File: src/rtl/hazard_ctrl.sv
// hazard_ctrl: pipeline stall/flush sequencer for load-use, branch, mem wait and mul/div.
// Define HAZARD_PERF_EN to add the stall_cnt/flush_cnt performance counters.
module hazard_ctrl #(
  parameter int MD_CYCLES = 32
`ifdef HAZARD_PERF_EN
  ,parameter int CNT_W = 32
`endif
) (
  input  logic       clk,
  input  logic       r,
  input  logic [4:0] id_rs,
  input  logic [4:0] id_rt,
  input  logic       id_use_rs,
  input  logic       id_use_rt,
  input  logic       ex_mem_read,
  input  logic [4:0] ex_rd,
  input  logic       ex_branch_taken,
  input  logic       ex_md_start,
  input  logic       mem_req,
  input  logic       mem_ready,
  output logic       pc_en,
  output logic       if_id_en,
  output logic       if_id_r,
  output logic       id_ex_en,
  output logic       id_ex_r,
  output logic       ex_mem_en,
  output logic       ex_mem_r,
  output logic       mem_wb_en,
  output logic       mem_wb_r,
  output logic       md_go,
  output logic       md_busy
`ifdef HAZARD_PERF_EN
  ,output logic [CNT_W-1:0] stall_cnt,
  output logic [CNT_W-1:0] flush_cnt
`endif
);
  typedef enum logic {RUN, MD_WAIT} state_t;
  state_t state;
  logic [7:0] md_cnt;
  logic run, mem_wait, load_use, md_stall;
  assign run      = state == RUN;
  assign mem_wait = mem_req & ~mem_ready;
  assign load_use = ex_mem_read & (ex_rd != 5'd0) &
                    ((id_use_rs & (id_rs == ex_rd)) | (id_use_rt & (id_rt == ex_rd)));
  assign md_stall = (state == MD_WAIT) && (md_cnt != 8'd0);
  assign md_busy  = ~r & (state == MD_WAIT);
  always_comb begin
    pc_en = 1'b1;
    if_id_en = 1'b1;
    if_id_r = 1'b0;
    id_ex_en = 1'b1;
    id_ex_r = 1'b0;
    ex_mem_en = 1'b1;
    ex_mem_r = 1'b0;
    mem_wb_en = 1'b1;
    mem_wb_r = 1'b0;
    md_go = 1'b0;
    if (r) begin
      {pc_en, if_id_en, id_ex_en, ex_mem_en, mem_wb_en} = '0;
      {if_id_r, id_ex_r, ex_mem_r, mem_wb_r} = '1;
    end else if (run && mem_wait) begin
      {pc_en, if_id_en, id_ex_en, ex_mem_en} = '0;
      mem_wb_r = 1'b1;
    end else if (md_stall || (run && ex_md_start)) begin
      {pc_en, if_id_en, id_ex_en} = '0;
      ex_mem_r = 1'b1;
      md_go = run;
    end else if (run && ex_branch_taken) begin
      if_id_r = 1'b1;
      id_ex_r = 1'b1;
    end else if (run && load_use) begin
      pc_en = 1'b0;
      if_id_en = 1'b0;
      id_ex_r = 1'b1;
    end
  end
  // md_cnt counts the stall cycles still owed after the accepting cycle
  always_ff @(posedge clk or posedge r) begin
    if (r) begin
      state <= RUN;
      md_cnt <= '0;
    end else if (run) begin
      if (!mem_wait && ex_md_start) begin
        state <= MD_WAIT;
        md_cnt <= 8'(MD_CYCLES - 1);
      end
    end else if (md_cnt != 8'd0) begin
      md_cnt <= md_cnt - 8'd1;
    end else begin
      state <= RUN;
    end
  end
`ifdef HAZARD_PERF_EN
  always_ff @(posedge clk or posedge r) begin
    if (r) begin
      stall_cnt <= '0;
      flush_cnt <= '0;
    end else begin
      stall_cnt <= stall_cnt + CNT_W'(~pc_en);
      flush_cnt <= flush_cnt + CNT_W'(if_id_r);
    end
  end
`endif
endmodule

File: config.mk
export PLATFORM = asap7
export DESIGN_NAME = hazard_ctrl
export DESIGN_NICKNAME = d
export VERILOG_FILES = /design/src/rtl/hazard_ctrl.sv
export SDC_FILE = /design/constraint.sdc
export NUM_CORES = 1
export LEC_CHECK = 0
export BUFFER_PORTS_ARGS = -buffer_cell BUFx2_ASAP7_75t_R
export CORE_MARGIN = 2
export CORE_UTILIZATION = 25
export CORNER = BC
export CTS_BUF_LIST = BUFx16f_ASAP7_75t_R
export DETAILED_ROUTE_END_ITERATION = 12
export PLACE_DENSITY_LB_ADDON = 0.12
export SLEW_MARGIN = 20
export SYNTH_ARGS = -nofsm -noshare
export SYNTH_HDL_FRONTEND = slang
export SYNTH_SLANG_ARGS = --single-unit
File: constraint.sdc
# times in ps, capacitances in fF
create_clock -name clk -period 495 [get_ports clk]
set_clock_uncertainty 20 [all_clocks]
set_input_delay 24.75 -clock clk [delete_from_list [all_inputs] [get_ports clk]]
set_output_delay 24.75 -clock clk [all_outputs]
set_load 2 [all_outputs]
Word-level counts from Yosys, hierarchy flattened. Cells that the tools add are included.

Register bits after elaboration: 9. Bits in latches: 0. RAM bits: 0. Bits in read-only memories: 0. Input bits: 24. Output and inout port bits: 11. Logic and storage cells: 62. Memories kept: 0.

Add/subtract/negate cells: 1. Multipliers: 0. Divide/modulo/power cells: 0. $lt $le $gt $ge: 0. Eq/ne operators: 3. Shifts and indexed selects: 0. Mux-type cells: 34. Bitwise operators: 10. Reduce and logical (&&, ||, !) cells: 12.

Operators with widths (count): $mux W1 (31); $mux W8 (3); $eq A5 B5 Y1 (2); $reduce_bool A8 Y1 (1); $sub A8 B1 Y8 const B (1); $and A1 B1 Y1 (6); $logic_and A1 B1 Y1 (6); $reduce_bool A5 Y1 (1); $not A1 Y1 (3); $ne A2 B1 Y1 const B (1); $reduce_and A2 Y1 (1); $reduce_bool A2 Y1 (1); $logic_not A1 Y1 (1); $logic_or A1 B1 Y1 (1); $or A1 B1 Y1 (1).

Logic depth before layout (Yosys ltp).
Depth after elaboration: 10. Gate-level depth with buffers: 6. Gate-level depth less buffers: 5.

Least setup slack after synthesis. OpenSTA, ideal clock, no wires.

Path kind: reg2out. Start: register md_cnt[0]. End: output port pc_en. Data arrival time: 155.4 ps. Required time: 450.2 ps. Slack: 294.8 ps. Cell stages (with the launch flop): 7. Path buffers: 2. Cell sequence: DFFASRHQNx1 > BUFx6f > AND5x2 > AND3x1 > NOR2x1 > AOI211x1 > BUFx2.

Word-level cells in the longest chain between the ends: 6.

RTL lines: from (decl) (RTL line 39) `logic [7:0] md_cnt;`; from (signal assigned) (RTL line 85) `md_cnt <= 8'(MD_CYCLES - 1);`; from (signal assigned) (RTL line 88) `md_cnt <= md_cnt - 8'd1;`; $reduce_bool A8 Y1 (RTL line 45) `assign md_stall = (state == MD_WAIT) && (md_cnt != 8'd0);`; $logic_and A1 B1 Y1 (RTL line 45); $logic_or A1 B1 Y1 (RTL line 64) `end else if (md_stall || (run && ex_md_start)) begin`; $mux W1 (3 in a row); to (decl) (RTL line 21) `output logic pc_en,`.

No other way between the ends.

Final worst setup path.
Start: register state. End: output port id_ex_r.

Word-level cells in the longest chain between the ends: 7. Elaborated cells between the ends (all ways): 12. Those cells by class: mux: 5; bitwise: 1; reduce/logical: 6.

RTL lines: from (decl) (RTL line 38) `state_t state;`; from (signal assigned) (RTL line 80) `state <= RUN;`; from (signal assigned) (RTL line 84) `state <= MD_WAIT;`; from (signal assigned) (RTL line 90) `state <= RUN;`; $not A1 Y1 (RTL line 41) `assign run = state == RUN;`; $logic_and A1 B1 Y1 (RTL line 71) `end else if (run && load_use) begin`; $mux W1 (RTL line 71); $mux W1 (RTL line 68) `end else if (run && ex_branch_taken) begin`; $mux W1 (RTL line 64); $mux W1 (*) (RTL line 61) `end else if (run && mem_wait) begin`; $mux W1 (*) (RTL line 58) `if (r) begin`; to (decl) (RTL line 25) `output logic id_ex_r,`.

Every way passes the cells marked *; elsewhere a longest branch is shown, timed or not.

==> summary.md <==
| Metric | Value |
|---|---|
| Status | completed |
| GRT Util Overall | 0.0311 |
| Die X | 10.9 um |
| Setup bufs post-CTS | 0 |
| DRC viols | 0 |
| Worst R2R Start | state |
| Worst Path Buf+Inv | 1 |
| CTS tree | built |
| Hold_buf cts | 0 |
| Synth unique cells | 31 |
| Slew @ Worst Pin | 103 ps |
| Routed Antenna Nets | 0 |
| Routability Congestion | 0.503 |
| Port-buffer cells | 34 |
| Initial Utilization | 0.261 |
| Critical Path Fanout Max | 16 |
| M3 Routed Length | 141 um |
| Leakage | 0.00965 uW |
| PwrDens | 13400 nW/um^2 |
| Vias | 944 |
| Largest net degree at the start of global routing | 17 |
| DR pass1 iterations | 2 |
| Clk root buf | BUFx16f |
| Area grow syn2layout | 39.5% |
| M2 wire length | 92 um |
| FF/Latch Area | 3.41 sq um |
| Crit path time final | 260 ps |
| CTS Buf Count | 3 |
| Multi-input combinational cell area | 7.48 sq um |
| Critical path's largest stage delay | 80 ps |
| First-pass GRT wire length | 469 um |
| I/O Pins | 35 |
| Critical Path Source | state |
| Relative slew slack | 0.679 |
| Worst path required time | 450 ps |
| Crit Path Class | flop to output pin |
| Sequential fraction of the synthesis area | 0.283 |
| Diodes inserted | 0 |
| Share of the synthesized area in the top cell type | 0.283 |
| Critical path arrival | 215 ps |
| Final cell count without fillers | 179 |
| Mapped Avg Cell Area | 0.136 sq um |
| Asr flop ratio synth | 1.00 |
| Cell family with most CP delay | compound AO/OA/AOI/OAI gates |
| CTS HTree Levels | 1 |
| Resize count post-CTS | 0 |
| M4 wire len | 32 um |
| WL per Instance | 1.64 um |
| DR iter-0 viols | 3 |
| Critical Path Sink | id_ex_r |
| Critical Path End Type | output pin |
| Slew Viols, Final | 0 |
| Number of global-route vias before repair | 961 |
| Commonest cells post-synth | INVx1 (12), XNOR2x2 (10), DFFASRHQNx1 (9), AO21x1 (6) |
| Flop-to-flop setup slack | 266 ps |
| # fillers | 238 |
| WP depth | 4 |
| Via density | 5.27 |
| Core Box Area | 46.3 sq um |
| Final hold vios | 0 |
| CP Cell Sequence | OA211x2 > AO31x2 > AO21x1 > BUFx2 |
| Endpoints failing setup | 0 |
| Hold/Removal Path Class | input pin to asynchronous set/reset pin |
| Total Nets Final | 154 |
| Post-Place Cells | 175 |
| Clock latency at the later pin of the worst-skew pair | 27 ps |
| Maximum Capacitance Violations | 0 |
| Post-Route Setup TNS | 0 ps |
| CP startpoint kind | flop |
| Count of mapped cells out of synthesis | 89 |
| Clock buffer depth | 2 |
| F_max | 3.85 GHz |
| Largest cells by area after synthesis | DFFASRHQNx1 (28%), XNOR2x2 (13%), AO21x1 (4.3%) |
| Share of layout cells above drive strength 1 | 0.512 |
| Slowest-stage cell, CP | DFFASRHQNx1 |
| Post-Syn Area | 12.1 sq um |
| Die footprint | 120 sq um |
| Maximum VDD drop | 2480 uV |
| Row cnt | 25 |
| Clk slew on worst S/H paths | 6 ps |
| Synth warnings | 1 |
| Most common cell in the synthesized netlist | INVx1 |
| RSZ-0062 raised after global routing | false |
| Synthesis-stage register bit count | 9 |
| Top_reg_cell synth | DFFASRHQNx1 |
| Clock sinks | 9 |
| Routed wire length | 294 um |
| FF-to-FF End | md_cnt[0] |
| Period utilization | 0.525 |
| FF-to-FF path depth | 4 |
| Die height | 10.9 um |
| DP HPWL | 259 um |
| Total grt overflow | 0 |
| Yosys top cell by area | DFFASRHQNx1 |
## report_power, final
| part | internal, uW | leakage (uW) | switching [uW] | total (uW) |
|---|---|---|---|---|
| Clock | 55.5 | 0.000995 | 15.5 | 71.0 |
| Sequential | 41.0 | 0.00105 | 21.8 | 62.8 |
| Combinational | 50.7 | 0.00761 | 40.4 | 91.0 |
## layout by cell type (no fill, tap or decap)
cell          n
TIEHIx1       9
OA31x2        1
AOI21x1       2
NAND3x1       1
AO31x2        1
AO211x2       1
AND2x2        5
BUFx16f       3
AND5x1        1
XOR2x2        1
XNOR2x2      10
AND5x2        1
NOR2x2        1
AOI22x1       2
AO21x1        6
OA211x2       2
INVx1        13
AND4x1        4
OR3x1         1
OR4x1         1
OA21x2        5
DFFASRHQNx1   9
AOI211x1      1
OAI22x1       2
OR5x1         1
AO32x1        1
INVx4         1
AND3x1        4
BUFx2        34
NOR2x1        5
## stage by stage
step | util | instance area (sq um) | hold WS, ps | power (uW) | setup slack [ps]
final | 0.364 | 16.8 | 1.10 | 225 | 235
after global routing | 0.364 | 16.8 | 4.38 | 233 | 231
after CTS | 0.364 | 16.8 | 2.03 | 226 | 235
after detailed placement | 0.342 | 15.8 | 18.9 | 155 | 265
after global placement | 0.342 | 15.8 | 18.2 | 155 | 266
after floorplan | - | 12.4 | 16.1 | 144 | 295
## layout make-up
cell class                      count  area share
Multi-Input combinational cell     60       0.444
Tie cell                            9      0.0234
Tap cell                           50      0.0866
Sequential cell                     9       0.203
Timing Repair Buffer               34       0.147
Inverter                           13      0.0364
Clock inverter                      1     0.00260
Clock buffer                        3      0.0571
## flip-flops by register name, indices dropped and copies added, names as in the netlist
register and flops:
md_cnt 8, state 1
## kinds of logic after synthesis
group / after synthesis / synth area share
flip-flops: 9 / 0.283
AO/OA/AOI/OAI: 24 / 0.254
XOR/XNOR: 11 / 0.146
AND/OR/NAND/NOR: 25 / 0.220
buffers and inverters: 19 / 0.0942
other: 1 / 0.00362
## worst min-delay path by stage
| stage | end | slack (ps) | cells after the start |
|---|---|---|---|
| 2_1_floorplan | md_cnt[7] | 16 | 1 |
| 3_3_place_gp | md_cnt[7] | 18 | 1 |
| 3_5_place_dp | md_cnt[7] | 19 | 1 |
| 4_1_cts | state | 2 | 2 |
| 5_1_grt | md_cnt[5] | 4 | 2 |
| 6_report | md_cnt[5] | 1 | 2 |
## routing by layer
layer	vias to the layer above	share of wire	GRT usage
M1	378	-	-
M2	492	0.31	0.0508
M3	49	0.48	0.0597
M4	25	0.11	0.0182
M5	0	0.095	0.0251
M6	0	0	0
M7	-	0	0
No activity file was read; power rests on OpenSTA's default activity.
